File: config.mk
export PLATFORM = ihp-sg13g2
export DESIGN_NAME = wash_sequencer
export DESIGN_NICKNAME = d
export VERILOG_FILES = /design/src/rtl/wash_sequencer.sv
export SDC_FILE = /design/constraint.sdc
export NUM_CORES = 1
export LEC_CHECK = 0
export CAP_MARGIN = 5
export CORE_UTILIZATION = 60
export DETAILED_ROUTE_END_ITERATION = 7
export DONT_BUFFER_PORTS = 1
export HOLD_SLACK_MARGIN = 0.15
export MAX_ROUTING_LAYER = Metal4
export PLACE_DENSITY = 0.78
export SYNTH_ARGS = -nofsm -noshare
export SYNTH_HDL_FRONTEND = slang
export SYNTH_SLANG_ARGS = --single-unit
File: constraint.sdc
create_clock -name clk -period 5.1 [get_ports clk]
set_input_delay 0.255 -clock clk [delete_from_list [all_inputs] [get_ports clk]]
set_output_delay 0.255 -clock clk [all_outputs]
set_load 0.005 [all_outputs]
File: src/rtl/wash_sequencer.sv
// Washing-machine program sequencer.
//
// Runs a fixed program IDLE -> FILL -> WASH -> DRAIN -> SPIN -> DONE. The program is paced by a
// 1 s tick that comes from a clock prescaler. A pause pulse freezes the running phase, and
// abort drains the drum and returns to IDLE. After completion a buzzer window runs and then
// overtime ticks are counted until ack.
//
// Ports:
//   clk, rst      clock; asynchronous active-low reset
//   start         pulse: begin the program selected by mode (IDLE only, mode < MODES)
//   pause         pulse: toggle pause in FILL/WASH/DRAIN/SPIN
//   abort         pulse: cancel the program (drain first if there is water)
//   ack           pulse: acknowledge completion in DONE
//   mode          program select, sampled only with an accepted start
//   st_light      {aborted, PAUSE, DONE, SPIN, DRAIN, WASH, FILL, IDLE} lamps
//   water         thermometer water level, LSB-first
//   remain        ticks left in WASH or SPIN, else 0
//   busy / done   state != IDLE / state == DONE
//   buzzer        completion alert for the first BUZZ_T ticks of DONE
//   overtime      saturating count of ticks spent in DONE after the buzzer window
module wash_sequencer #(
  parameter int unsigned TICK_DIV  = 100000000,
  parameter int unsigned MODES     = 4,
  parameter int unsigned WL        = 8,
  parameter int unsigned TW        = 8,
  parameter int unsigned WASH_BASE = 6,
  parameter int unsigned WASH_STEP = 3,
  parameter int unsigned SPIN_T    = 4,
  parameter int unsigned BUZZ_T    = 3,
  localparam int unsigned MW       = (MODES > 1) ? $clog2(MODES) : 1
) (
  input  logic          clk,
  input  logic          rst,
  input  logic          start,
  input  logic          pause,
  input  logic          abort,
  input  logic          ack,
  input  logic [MW-1:0] mode,
  output logic [7:0]    st_light,
  output logic [WL-1:0] water,
  output logic [TW-1:0] remain,
  output logic          busy,
  output logic          done,
  output logic          buzzer,
  output logic [TW-1:0] overtime
);

  localparam int unsigned PW = (TICK_DIV > 1) ? $clog2(TICK_DIV) : 1;
  localparam int unsigned BW = (BUZZ_T > 0) ? $clog2(BUZZ_T + 1) : 1;
  localparam logic [PW-1:0] PrescMax = PW'(TICK_DIV - 1);

  typedef enum logic [2:0] {
    StIdle, StFill, StWash, StDrain, StSpin, StDone, StPause
  } state_e;

  state_e        state_q, state_d;
  state_e        ret_q, ret_d;
  logic [PW-1:0] presc_q, presc_d;
  logic [WL-1:0] water_q, water_d;
  logic [TW-1:0] remain_q, remain_d;
  logic [MW-1:0] mode_q, mode_d;
  logic          aborted_q, aborted_d;
  logic [TW-1:0] overtime_q, overtime_d;
  logic          buzzer_q, buzzer_d;
  logic [BW-1:0] buzz_cnt_q, buzz_cnt_d;
  logic          active;
  logic          tick;

  function automatic int unsigned ones(input logic [WL-1:0] v);
    int unsigned n;
    n = 0;
    for (int i = 0; i < int'(WL); i++) begin
      if (v[i]) n++;
    end
    return n;
  endfunction

  function automatic int unsigned fill_target(input logic [MW-1:0] m);
    int unsigned t;
    t = ((32'(m) + 1) * WL) / MODES;
    if (t < 1) t = 1;
    return t;
  endfunction

  function automatic logic [7:0] lamp(input state_e s);
    logic [7:0] l;
    case (s)
      StIdle:  l = 8'h01;
      StFill:  l = 8'h02;
      StWash:  l = 8'h04;
      StDrain: l = 8'h08;
      StSpin:  l = 8'h10;
      StDone:  l = 8'h20;
      StPause: l = 8'h40;
      default: l = 8'h00;
    endcase
    return l;
  endfunction

  // The prescaler only runs in phases that consume ticks; PAUSE leaves it frozen.
  assign active = state_q inside {StFill, StWash, StDrain, StSpin, StDone};
  assign tick   = active && (presc_q == PrescMax);

  always_comb begin
    state_d    = state_q;
    ret_d      = ret_q;
    presc_d    = presc_q;
    water_d    = water_q;
    remain_d   = remain_q;
    mode_d     = mode_q;
    aborted_d  = aborted_q;
    overtime_d = overtime_q;
    buzzer_d   = buzzer_q;
    buzz_cnt_d = buzz_cnt_q;

    // Tick-driven transitions land with presc_d already wrapped to 0, which gives every phase
    // a full tick period after entry.
    if (active) begin
      presc_d = tick ? '0 : presc_q + 1'b1;
    end else if (state_q == StIdle) begin
      presc_d = '0;
    end

    if (abort && (state_q inside {StFill, StWash, StSpin, StPause})) begin
      aborted_d = 1'b1;
      remain_d  = '0;
      presc_d   = '0;
      state_d   = (water_q == '0) ? StIdle : StDrain;
    end else begin
      case (state_q)
        StIdle: begin
          if (start && (32'(mode) < MODES)) begin
            mode_d     = mode;
            overtime_d = '0;
            aborted_d  = 1'b0;
            state_d    = StFill;
          end
        end
        StFill, StWash, StDrain, StSpin: begin
          if (abort) begin
            // Only reachable in DRAIN: flag the abort and defer any coincident tick a cycle.
            aborted_d = 1'b1;
            presc_d   = presc_q;
          end else if (pause) begin
            ret_d   = state_q;
            state_d = StPause;
            presc_d = presc_q;
          end else if (tick) begin
            case (state_q)
              StFill: begin
                water_d = (water_q << 1) | WL'(1);
                if (ones(water_q) + 1 >= fill_target(mode_q)) begin
                  state_d  = StWash;
                  remain_d = TW'(WASH_BASE + 32'(mode_q) * WASH_STEP);
                end
              end
              StWash, StSpin: begin
                if (remain_q <= TW'(1)) begin
                  remain_d = '0;
                  if (state_q == StWash) begin
                    state_d = StDrain;
                  end else begin
                    state_d    = StDone;
                    buzzer_d   = (BUZZ_T != 0);
                    buzz_cnt_d = '0;
                  end
                end else begin
                  remain_d = remain_q - 1'b1;
                end
              end
              StDrain: begin
                // The level is a thermometer code, so a right shift clears its top bit.
                water_d = water_q >> 1;
                if ((water_q >> 1) == '0) begin
                  if (aborted_q) begin
                    state_d = StIdle;
                  end else begin
                    state_d  = StSpin;
                    remain_d = TW'(SPIN_T);
                  end
                end
              end
              default: ;
            endcase
          end
        end
        StDone: begin
          if (ack) begin
            state_d    = StIdle;
            buzzer_d   = 1'b0;
            buzz_cnt_d = '0;
            presc_d    = '0;
          end else if (tick) begin
            if (buzzer_q) begin
              buzz_cnt_d = buzz_cnt_q + 1'b1;
              if (32'(buzz_cnt_q) + 1 >= BUZZ_T) buzzer_d = 1'b0;
            end else if (overtime_q != '1) begin
              overtime_d = overtime_q + 1'b1;
            end
          end
        end
        StPause: begin
          if (pause) state_d = ret_q;
        end
        default: state_d = StIdle;
      endcase
    end
  end

  always_ff @(posedge clk or negedge rst) begin
    if (!rst) begin
      state_q    <= StIdle;
      ret_q      <= StIdle;
      presc_q    <= '0;
      water_q    <= '0;
      remain_q   <= '0;
      mode_q     <= '0;
      aborted_q  <= 1'b0;
      overtime_q <= '0;
      buzzer_q   <= 1'b0;
      buzz_cnt_q <= '0;
    end else begin
      state_q    <= state_d;
      ret_q      <= ret_d;
      presc_q    <= presc_d;
      water_q    <= water_d;
      remain_q   <= remain_d;
      mode_q     <= mode_d;
      aborted_q  <= aborted_d;
      overtime_q <= overtime_d;
      buzzer_q   <= buzzer_d;
      buzz_cnt_q <= buzz_cnt_d;
    end
  end

  // While paused the frozen phase lamp stays lit next to the PAUSE lamp.
  assign st_light = lamp(state_q) | ((state_q == StPause) ? lamp(ret_q) : 8'h00)
                  | {aborted_q, 7'b0};
  assign water    = water_q;
  assign remain   = remain_q;
  assign busy     = (state_q != StIdle);
  assign done     = (state_q == StDone);
  assign buzzer   = buzzer_q;
  assign overtime = overtime_q;

endmodule

Word level (Yosys, flattened, before mapping)
Cells that the tools add are included.
{ "word_totals": {"rom_bits": 0, "latch_bits": 0, "inputBits": 8, "memories": 0, "reg_bits": 63, "mem_bits_rw": 0, "elab_cells": 237, "out_inout_bits": 35} }
{ "classes": {"n_shift": 0, "n_reduce_logical": 28, "n_div": 0, "n_bitwise": 5, "n_mux": 131, "addsub": 15, "multipliers": 1, "eq_ne": 43, "n_lt_le_gt_ge": 4} }
{ "ops": {"columns": ["operator", "n"], "rows": [
  ["$mux 32", 61],
  ["$add 32x1->32 const B", 8],
  ["$mux 27", 7],
  ["$mux 8", 15],
  ["$pmux 7 s7", 2],
  ["$pmux 27 s2", 1],
  ["$mux 3", 12],
  ["$ge 32x32->1", 1],
  ["$pmux 8 s2", 2],
  ["$add 27x1->27 const B", 1],
  ["$eq 27x27->1 const B", 1],
  ["$pmux 8 s3", 1],
  ["$mux 2", 10],
  ["$eq 3x3->1 const B", 6],
  ["$reduce_and 9->1", 2],
  ["$logic_not 8->1", 2],
  ["$ne 2x2->1 const B", 8],
  ["$or 8x8->8", 2],
  ["$ne 3x2->1 const B", 5],
  ["$ne 5x5->1 const B", 3],
  ["$mux 1", 14],
  ["$eq 3x2->1 const B", 4],
  ["$ne 3x3->1 const B", 4],
  ["$pmux 3 s4", 1],
  ["35 further kinds", 54]
]} }

Longest topological paths before layout
Gate-level depths: netlist of the first run.
{ "depth": {"ltp_word": 73, "ltp_mapped": 15, "mapped_depth_nobuf": 12} }

Worst setup path before layout of the first run
Ideal clock, no wire load.
{ "synth_timing": {"kind": "reg2reg", "startpoint": "register water_q[1], in the netlist water[1]", "endpoint": "register remain_q[0], in the netlist remain[0]", "synth_period_minus_slack_ps": 1679, "path_buffers": 3, "setup_ps": 122, "path_stages_with_launch": 13, "required_time_ps": 4978, "path_slack_ps": 3421, "arrival_ps": 1557, "cell_sequence": "dfrbpq_1 -> buf_8 -> xnor2_1 -> xnor2_1 -> xnor2_1 -> buf_8 -> and4_1 -> a221oi_1 -> nand4_1 -> nand4_1 -> buf_4 -> a21oi_2 -> mux2_1"} }
{ "synth_via": {"elab_chain_len": 59, "elab_cells_between_ends": 61, "cone_classes": "7 x add/sub; 1 x order compare; 2 x eq/ne; 49 x mux; 2 x reduce/logical"} }
{ "synth_lines": {"columns": ["element", "line", "source"], "rows": [
  ["start: declaration", "59", "logic [WL-1:0] water_q, water_d;"],
  ["start signal: assignment", "226", "water_q <= water_d;"],
  ["$mux 32", "73", "if (v[i]) n++;"],
  ["$mux 32", "149", "case (state_q)"],
  ["$mux 32", "148", "end else if (tick) begin"],
  ["$mux 32", "144", "end else if (pause) begin"],
  ["$mux 32", "140", "if (abort) begin"],
  ["$mux 32", "130", "case (state_q)"],
  ["$mux 32", "124", "if (abort && (state_q inside {StFill, StWash, StSpin, StPause})) begin"],
  ["$add 32x1->32", "73", null],
  ["[... 43 more ...]", null, null],
  ["$mux 32", "144", null],
  ["$mux 32", "140", null],
  ["$mux 32", "130", null],
  ["$mux 32", "124", null],
  ["$add 32x1->32", "152", "if (ones(water_q) + 1 >= fill_target(mode_q)) begin"],
  ["$ge 32x32->1", "152", null],
  ["$ne 3x1->1 (no source line)", null, null],
  ["$reduce_and 8->1 (no source line) (*)", null, null],
  ["end signal: assignment", "227", "remain_q <= remain_d;"],
  ["end: declaration", "60", "logic [TW-1:0] remain_q, remain_d;"]
]} }
Every way passes the cells marked *; elsewhere a longest branch is shown, timed or not. The select of a mux whose other input is x is not followed.
A chain may end at the register's enable or synchronous reset.

Worst setup path in the final report of the first run
{ "layout_timing": {"startpoint": "register water_q[4], in the netlist water[4]", "endpoint": "register state_q[2]"} }
{ "layout_via": {"elab_chain_len": 35, "elab_cells_between_ends": 37, "cone_classes": "4 x add/sub; 1 x order compare; 2 x eq/ne; 28 x mux; 2 x reduce/logical"} }
{ "layout_lines": {"columns": ["element", "line", "source"], "rows": [
  ["$mux 32", "73", null],
  ["$mux 32", "149", null],
  ["$mux 32", "148", null],
  ["$mux 32", "144", null],
  ["$mux 32", "140", null],
  ["$mux 32", "130", null],
  ["$mux 32", "124", null],
  ["$add 32x1->32", "73", null],
  ["[... 19 more ...]", null, null],
  ["$mux 32", "144", null],
  ["$mux 32", "140", null],
  ["$mux 32", "130", null],
  ["$mux 32", "124", null],
  ["$add 32x1->32", "152", null],
  ["$ge 32x32->1", "152", null],
  ["$ne 5x5->1 (no source line)", null, null],
  ["$reduce_and 9->1 (no source line) (*)", null, null],
  ["end signal: assignment", "212", "state_q <= StIdle;"],
  ["end signal: assignment", "223", "state_q <= state_d;"],
  ["end: declaration", "56", "state_e state_q, state_d;"]
]} }
Marked as above.

==> results.toml, run 1 <==
[placed_design]
preCtsSetupSlack_ps = 2810
dp_hpwl_mm = 11.8
gp_congestion = 0.606
numPortBuffers = 0

[final_layout]
multi_input_area_um2 = 4440
regArea_um2 = 3090
n_antenna_cell = 0
fin_nets = 629
syn_to_final_growth_pct = 3.50
n_fill_cell = 672
drive_gt1_share_pct = 5.65

[clocking]
cts_sinks = 63
numCtsBuffers = 17
clk_latency_ps = 340
cts_resized = 0
ctsHtreeMaxLevel = 4
clkTransAtPathRegs_ps = 30
clockRootBuffer = "buf_4"
ctsLongestPathBuffers = 2
cts_tree = "built"

[worst_setup_path]
path_cells = "buf_1, xnor2_1, xnor2_1, xnor2_1, buf_1, nor3_1, or4_1, a22oi_1, nand4_1, a21o_2, mux2_1"
start_kind = "flop"
path_class = "reg -> reg"
startpoint = "water[4]"
ff2ff_path_depth = 11
reg2reg_setup_slack_ps = 2750
endpoint = "state_q[2]"
slowest_delay_ps = 350
crit_required_ps = 5320
cpMostUsedCell = "xnor2_1"
slowest_stage = "nand4_1"
r2r-start = "water[4]"
r2r_end = "state_q[2]"
arrival_ps = 2560
critPathMaxFanout = 7
end_kind = "flop"

[grt]
grt_max_degree = 64
grt_pass1_wl_mm = 25.9
overflow = 0
first_global_vias = 4199
antenna_found_initial = 0
groute.usage.overall_pct = 13.2

[sta]
drv_fanout = 1
slew_violations = 0
clock.fmax_ghz = 0.426
skew_ps = 5.16
setup_viol = 0
hold_viol = 0
fin_crit_sh_pct = 46.0
fin_crit_ps = 2350
rsz0062_at_grt = "no"
tightest_slew_ps = 419
layout_setup_ws_ps = 2750
max-slew-margin-rel_pct = 83.3
setup_tns_ps = 0

[job]
max-cap-violations = 0

[drt]
firstDrtPassIters = 4
route.detailed.drc = 0
vias_per_cell = 7.08
route.metal4.wl_um = 962
route.vias.total = 4388
drt_first_iter_violations = 412
wirelength_metal2_mm = 8.13
wirelength_mm = 16.2
avgRoutedWirePerCell_um = 26.1
ant_nets = 0
wl_metal3_mm = 7.10

[power_and_ir_drop]
pwr-share-clk_pct = 19.8
power_w = 0.00188
p_comb_share_pct = 35.3
internal_power_w = 0.00125
p_switching_w = 0.000629
p_seq_share_pct = 44.9
irDropWorstVdd_uv = 3470
leakagePower_nw = 339
swShare_pct = 33.6
p_per_area_nw_per_um2 = 220

[run_status]
status = "finished, violations left"
violations = "fanout limit"

[floorplanning]
tap_cells = 0
fp.dieH_um = 152
dieWidth_um = 152
std_cell_rows = 30
core_um2 = 13200
die_area_um2 = 23200
initial_core_util_pct = 62.3
ios = 43

[synth]
ys_types = 38
synthFlopType = "dfrbpq_1"
yosys_warnings = 1
ys_ff_latch = 63
seq_area_frac_synth_pct = 37.4
syn_nets = 610
synth_area_per_cell_um2 = 13.7
synth_cells = 602
syn-cell-area_um2 = 8240

[min_path]
hp-class = "in -> reg"
-- logic make-up (layout without fill, tap and decap cells) --
logic type	after synthesis	after routing	synth area share (%)
AOI/OAI and AO/OA	170	170	20.1
xor gates and xnor gates	8	8	1.41
buffers and inverters	81	99	8.74
DFF	63	63	37.4
muxes	20	20	4.40
and+or+nand+nor	260	260	27.9
-- final cells by class --
type / instances / share of cell area, %
clock buffers: 17 / 4.59
inverters: 35 / 2.62
clock inverters: 1 / 0.0638
flip-flops and latches: 63 / 36.2
repair buffers: 46 / 4.55
multi-input cells: 458 / 52.0
-- synth_stat cells (2+ instances only) --
cell / count / area, um2
a21o_1: 9 / 114
a221oi_1: 4 / 58.1
nor4_1: 11 / 120
nor2_2: 2 / 21.8
or2_1: 5 / 45.4
buf_8: 8 / 189
nand3b_1: 2 / 25.4
nor3_1: 20 / 181
buf_4: 4 / 58.1
nand2_2: 6 / 65.3
o21ai_1: 99 / 898
a21oi_2: 3 / 43.5
nor2b_1: 18 / 163
buf_2: 2 / 18.1
nand2b_1: 17 / 154
inv_8: 2 / 36.3
nor2_1: 50 / 363
mux2_1: 20 / 363
nand4_1: 10 / 109
xnor2_1: 6 / 87.1
and3_1: 3 / 38.1
dfrbpq_1: 63 / 3090
or3_1: 4 / 50.8
a21oi_1: 33 / 299
buf_1: 32 / 232
nand2_1: 60 / 435
and4_1: 8 / 116
xor2_1: 2 / 29.0
inv_1: 31 / 169
and2_1: 19 / 172
nand3_1: 22 / 200
a22oi_1: 21 / 228
-- metrics by stage --
| step | hold slack, ps | area, um2 | instances | util (%) |
|---|---|---|---|---|
| finish | 178 | 8530 | 620 | 64.5 |
| global route | 175 | 8530 | 620 | 64.5 |
| CTS | 168 | 8460 | 610 | 64.0 |
| detailed placement | 281 | 7970 | 586 | 60.2 |
| global placement | 279 | 7970 | 586 | 60.2 |
| floorplan | 262 | 8240 | 602 | - |
-- critical path, delay by kind of cell (launching register included) --
kind            cells  cell delay, ps
flops               1             200
mux                 1             150
xor+xnor            3             540
compound gates      2             340
buf+inv             2             370
simple gates        3             640
-- layout by cell type, fill, tap and decap left out, types with 3 or more instances in the layout --
cell,n
nand2_1,60
a221oi_1,4
nor2b_1,18
nand2b_1,17
a21oi_1,33
buf_1,40
or3_1,4
mux2_1,20
nor2_1,50
nor3_1,20
a21oi_2,3
xnor2_1,6
a22oi_1,21
and2_1,19
a21o_1,9
nand2_2,6
nor4_1,11
buf_8,16
nand4_1,10
o21ai_1,99
and4_1,8
inv_1,32
or2_1,5
dfrbpq_1,63
and3_1,3
dlygate4sd3_1,6
nand3_1,22
-- flip-flops by register name, indices dropped and copies added (netlist names) --
name	flops
aborted_q	1
remain	8
presc_q	27
mode_q	2
ret_q	3
water	8
overtime	8
buzz_cnt_q	2
state_q	3
buzzer	1
-- timing repair --
| action | CTS | global route |
|---|---|---|
| hold buffers | 6 | 0 |
| setup buffers | 0 | 0 |
| hold endpoints to repair | 73 | 0 |
-- routing by layer --
layer / track usage, % / share of wire (%)
Metal2: 24.0 / 50
Metal4: 0.334 / 5.9
Metal5: - / 0
Metal3: 14.7 / 44
-- power by group through the flow --
stage	sequential [W]	combinational [W]	clock, W
global placement	0.000847	0.000617	0
floorplan	0.000803	0.000550	0
global route	0.000850	0.000731	0.000399
detailed placement	0.000846	0.000635	0
CTS	0.000843	0.000646	0.000377
finish	0.000842	0.000663	0.000371
-- worst min path at each step --
stage | from | end | cells past startpoint
5_1_grt | start | mode_q[1] | 2
6_report | abort | remain[4] | 4
3_5_place_dp | presc_q[5] | presc_q[5] | 2
3_3_place_gp | presc_q[5] | presc_q[5] | 2
4_1_cts | abort | remain[4] | 4
2_1_floorplan | remain[7] | remain[7] | 2
No activity file was read; power rests on OpenSTA's default activity.
==> run 2: changes to the inputs <==
- clock period: 5.1 -> 2.44 ns (I/O delays scaled with it)
==> run 2 against run 1 <==
  * The flow still finishes with violations (fanout limit)
  * Routed wire length about the same
  * Count of clock-buffer cells in the layout unchanged
  * Sequential power increased by 110%
  * Combinational power increased by 110%
  * Worst setup slack got worse by 2500 ps
  * First-iteration DRC count decreased by 2.2%
  * Critical path depth decreased by 1
  * Final area increased by 0.36%
==> results.toml, run 2 (synthesized netlist as in run 1, its figures left out) <==
[grt]
antenna_found_initial = 0
first_global_vias = 4161
groute.usage.overall_pct = 13.1
grt_pass1_wl_mm = 25.9
grt_max_degree = 64
overflow = 0

[drt]
route.detailed.drc = 0
route.vias.total = 4395
drt_first_iter_violations = 403
avgRoutedWirePerCell_um = 26.0
ant_nets = 0
vias_per_cell = 7.05
firstDrtPassIters = 5
wirelength_mm = 16.2

[placed_design]
numPortBuffers = 0
gp_congestion = 0.590
dp_hpwl_mm = 11.7

[final_layout]
fin_nets = 632
largest_reg_flops = 27
final_cell_mix = "o21ai_1 (99), dfrbpq_1 (63), nand2_1 (60)"
drive_gt1_share_pct = 5.62
syn_to_final_growth_pct = 3.87
n_antenna_cell = 0
largest_register = "presc_q"
n_fill_cell = 691
final_common_cell = "o21ai_1"

[clocking]
clockRootBuffer = "buf_4"
clkTransAtPathRegs_ps = 30
clk_latency_ps = 330
cts_sinks = 63
cts_tree = "built"
ctsHtreeMaxLevel = 4
numCtsBuffers = 17
postCtsSetupBuffers = 0
ctsLongestPathBuffers = 2
cts_resized = 0

[worst_setup_path]
start_kind = "flop"
reg2reg_setup_slack_ps = 220
r2r-start = "water[4]"
ff2ff_path_depth = 10
critPathMaxFanout = 8
r2r_end = "remain[0]"
crit_required_ps = 2660
arrival_ps = 2440
path_class = "reg -> reg"
end_kind = "flop"

[run_status]
status = "finished, violations left"
violations = "fanout limit"

[job]
max-cap-violations = 0

[sta]
setup_viol = 0
skew_ps = 8.28
setup_tns_ps = 0
fin_crit_ps = 2220
whs_ps = 190
max-slew-margin-rel_pct = 84.4
hold_viol = 0
tightest_slew_ps = 392
fin_crit_sh_pct = 91.0
clock.fmax_ghz = 0.450
drv_fanout = 1
rsz0062_at_grt = "no"
slew_violations = 0

[floorplanning]
dieWidth_um = 152
die_area_um2 = 23200
core_um2 = 13200
tap_cells = 0
initial_core_util_pct = 62.3
std_cell_rows = 30
ios = 43
fp.dieH_um = 152

[power_and_ir_drop]
p_per_area_nw_per_um2 = 459
leakagePower_nw = 335
irDropWorstVdd_uv = 8550

[min_path]
hold_end = "presc_q[0]"
hp-class = "in -> reg"
worstHoldStart = "abort"
whs_path_depth = 3
==> run 2: where the power goes <==
part	internal [W]	switching, W
logic	0.000504	0.000882
registers	0.00161	0.000153
clock network	0.000494	0.000287
total	0.00261	0.00132
==> run 2: layout make-up <==
| class | instances | area [um2] | area share (%) |
|---|---|---|---|
| multi-input cells | 458 | 4440 | 51.8 |
| flip-flops and latches | 63 | 3090 | 36.0 |
| repair buffers | 49 | 419 | 4.89 |
| clock buffers | 17 | 392 | 4.58 |
| inverters | 35 | 223 | 2.61 |
| clock inverters | 1 | 5.44 | 0.0636 |
==> run 2: layer usage <==
layer | wire (um) | share of wire, % | GRT usage (%) | up-vias
Metal4 | 807 | 5.0 | 0.177 | 0
Metal2 | 8190 | 51 | 25.1 | 2057
Metal1 | - | - | - | 2186
Metal5 | 0 | 0 | - | -
Metal3 | 7180 | 44 | 13.9 | 152
==> run 2: worst max-delay path: stages (launching register included) <==
cell,delay [ps]
dfrbpq_1,200
buf_1,170
a21oi_1,120
o21ai_1,100
nand4_1,360
mux2_1,240
a221oi_1,100
a22oi_1,110
nand4_1,320
a21oi_2,210
mux2_1,190
==> run 2: how the worst max path moves through the flow <==
| stage | startpoint | endpoint | slack (ps) | depth (start not counted) |
|---|---|---|---|---|
| 3_3_place_gp | water[4] | remain[0] | 360 | 10 |
| 4_1_cts | water[4] | remain[0] | 250 | 10 |
| 3_5_place_dp | water[4] | remain[0] | 260 | 10 |
| 5_1_grt | water[4] | remain[0] | 80 | 10 |
| 2_1_floorplan | water[1] | remain[0] | 760 | 12 |
| 6_report | water[4] | remain[0] | 220 | 10 |
==> run 2: repair_timing <==
action	CTS	global route
setup endpoints to repair	0	0
hold buffers	7	0
hold endpoints to repair	84	0
==> run 2: stage by stage <==
| stage | utilization, % | setup slack [ps] | total power [W] | std cells | cell area, um2 |
|---|---|---|---|---|---|
| after CTS | 64.1 | 254 | 0.00392 | 611 | 8480 |
| after floorplan | - | 761 | 0.00283 | 602 | 8240 |
| final | 64.7 | 219 | 0.00393 | 623 | 8560 |
| after detailed placement | 60.2 | 259 | 0.00310 | 586 | 7970 |
| after global placement | 60.2 | 357 | 0.00306 | 586 | 7970 |
| after global routing | 64.7 | 84.9 | 0.00415 | 623 | 8560 |
==> run 3: changes to the inputs <==
- ABC_AREA: not set -> 1
- REMOVE_ABC_BUFFERS: not set -> 1
- clock period: 2.44 -> 2.6 ns (I/O delays scaled with it)
==> run 3 against run 2 <==
  * First-iteration DRC count shrank 19%
  * Highest routed layer unchanged
  * Critical path type unchanged
  * Worst setup slack gained 290 ps
  * Critical path depth grew 8
  * Register-to-register slack gained 290 ps
  * Non-clock buffer count shrank 13
  * Sequential power shrank 7%
  * Via count shrank 5.0%
  * Count of clock-buffer cells in the layout is the same
  * Final cell count grew 3.5%
  * Die area shrank 6.6%
  * Final area shrank 5.7%
  * Fmax grew 6.3%
  * The flow still finishes with violations (fanout limit)
  * Largest power group unchanged
==> results.toml, run 3 <==
[run_status]
status = "finished, violations left"
violations = "fanout limit"

[floorplanning]
initial_core_util_pct = 61.5
dieWidth_um = 147
ios = 43
fp.dieH_um = 147
tap_cells = 0
die_area_um2 = 21600
std_cell_rows = 29
core_um2 = 12300

[worst_setup_path]
startpoint = "water[0]"
endpoint = "remain[6]"
crit_required_ps = 2800
path_delay_family = "simple AND/OR/NAND/NOR gates"
ff2ff_path_depth = 18
arrival_ps = 2290
critPathMaxFanout = 8
reg2reg_setup_slack_ps = 510
path_cells = "inv_1, nand2_2, nand3_1, nand3_1, nand3_1, nand2_1, nand2_1, nand2_1, nand2_1, xnor2_1, nor2_2, nand2b_2, nand2_2, nand3_1, nand2_2, nand2_2, buf_1, o21ai_1"
cp_num_buf_inv = 2
r2r-start = "water[0]"
r2r_end = "remain[6]"
cp_num_cells = 18
path_class = "reg -> reg"
slowest_delay_ps = 260
end_kind = "flop"
start_kind = "flop"
slowest_stage = "dfrbpq_1"

[sta]
drv_fanout = 1
clock.fmax_ghz = 0.478
setup_viol = 0
skew_ps = 4.97
fin_crit_ps = 2090
tightest_slew_ps = 335
fin_crit_sh_pct = 80.4
setup_tns_ps = 0
rsz0062_at_grt = "no"
slew_violations = 0
max-slew-margin-rel_pct = 86.6
hold_viol = 0

[synth]
synth.most_common_cell = "nand2_1"
synth_area_per_cell_um2 = 12.3
syn-cell-area_um2 = 7540
ys_types = 32
synth_cells = 611
synth_area_leaders = "dfrbpq_1 (41%), o21ai_1 (12%), nand2_1 (11%)"
netlist_top_cells_count = "nand2_1 (111), inv_1 (104), o21ai_1 (99)"
ys_ff_latch = 63
synthFlopType = "dfrbpq_1"
seq_area_frac_synth_pct = 40.9
synth_top_area_cell = "dfrbpq_1"
yosys_warnings = 1
synth_top_area_share_pct = 40.9

[drt]
vias_per_cell = 6.47
avgRoutedWirePerCell_um = 22.9
ant_nets = 0
firstDrtPassIters = 5
route.vias.total = 4176
route.detailed.drc = 0
drt_first_iter_violations = 327
wirelength_mm = 14.7

[final_layout]
final_common_cell = "nand2_1"
syn_to_final_growth_pct = 7.07
largest_register = "presc_q"
largest_reg_flops = 27
final_area_um2 = 8070
fin_nets = 654
drive_gt1_share_pct = 6.05
regArea_um2 = 3090
multi_input_area_um2 = 3690
n_antenna_cell = 0
final_cell_mix = "nand2_1 (111), inv_1 (105), o21ai_1 (99)"
n_fill_cell = 642

[clocking]
cts_sinks = 63
cts_tree = "built"
numCtsBuffers = 17
clkTransAtPathRegs_ps = 30
cts_resized = 0
ctsHtreeMaxLevel = 4
postCtsSetupBuffers = 0
ctsLongestPathBuffers = 2
clockRootBuffer = "buf_4"
clk_latency_ps = 330
ctsHoldBuffers = 7

[grt]
first_global_vias = 3974
grt_max_degree = 64
antenna_found_initial = 0
groute.usage.overall_pct = 12.9
grt_pass1_wl_mm = 23.5
overflow = 0

[min_path]
worstHoldStart = "abort"
hp-class = "in -> reg"

[placed_design]
numPortBuffers = 0
dp_hpwl_mm = 10.7
place_area_um2 = 7480
gp_congestion = 0.572

[power_and_ir_drop]
leakagePower_nw = 298
irDropWorstVdd_uv = 9980
p_per_area_nw_per_um2 = 432

[job]
max-cap-violations = 0
[run 3: worst register-to-register path, stage delays in order (launching register included)]
cell      delay (ps)
dfrbpq_1         260
inv_1            110
nand2_2           60
nand3_1          100
nand3_1          100
nand3_1          140
nand2_1           60
nand2_1           60
nand2_1           40
nand2_1          110
xnor2_1          160
nor2_2            90
nand2b_2          70
nand2_2           40
nand3_1          120
nand2_2           60
nand2_2          110
buf_1            160
o21ai_1          110
[run 3: routing by layer]
layer | global-route usage (%) | part of all wire [%] | routed length (um)
Metal2 | 24.6 | 52 | 7610
Metal3 | 13.7 | 43 | 6400
Metal4 | 0.170 | 5.0 | 737
Metal5 | - | 0 | 0
[run 3: cells by family after synthesis]
group	Yosys count	synth area share, %
compound gates	144	18.0
xor+xnor	3	0.578
buf+inv	125	10.1
flops	63	40.9
mux	1	0.241
simple gates	275	30.2
[run 3: worst min-delay path by stage]
stage,endpoint,slack [ps],cells past startpoint
final,remain[3],180,7
after global routing,remain[3],190,7
after CTS,remain[3],160,7
after detailed placement,overtime[3],260,0
after global placement,overtime[3],260,0
after floorplan,aborted_q,230,0
[run 3: area by class of cell]
cell class / count / share of cell area [%]
Clock buffer: 17 / 4.85
Clock inverter: 1 / 0.0674
Inverter: 105 / 7.10
Timing Repair Buffer: 36 / 4.02
Sequential cell: 63 / 38.2
Multi-Input combinational cell: 423 / 45.7
[run 3: through the flow]
stage	hold WS (ps)	util, %	total power, W	instances	setup slack, ps
4_1_cts	163	65.2	0.00348	634	522
6_report	182	65.9	0.00348	645	510
3_3_place_gp	256	61.0	0.00269	609	674
2_1_floorplan	227	-	0.00238	591	652
3_5_place_dp	257	61.0	0.00271	609	541
5_1_grt	195	65.9	0.00369	645	323
[run 3: report_power, final]
part,switching (W),internal [W]
clock,0.000275,0.000464
combinational,0.000784,0.000319
sequential,0.000106,0.00154
total,0.00116,0.00232
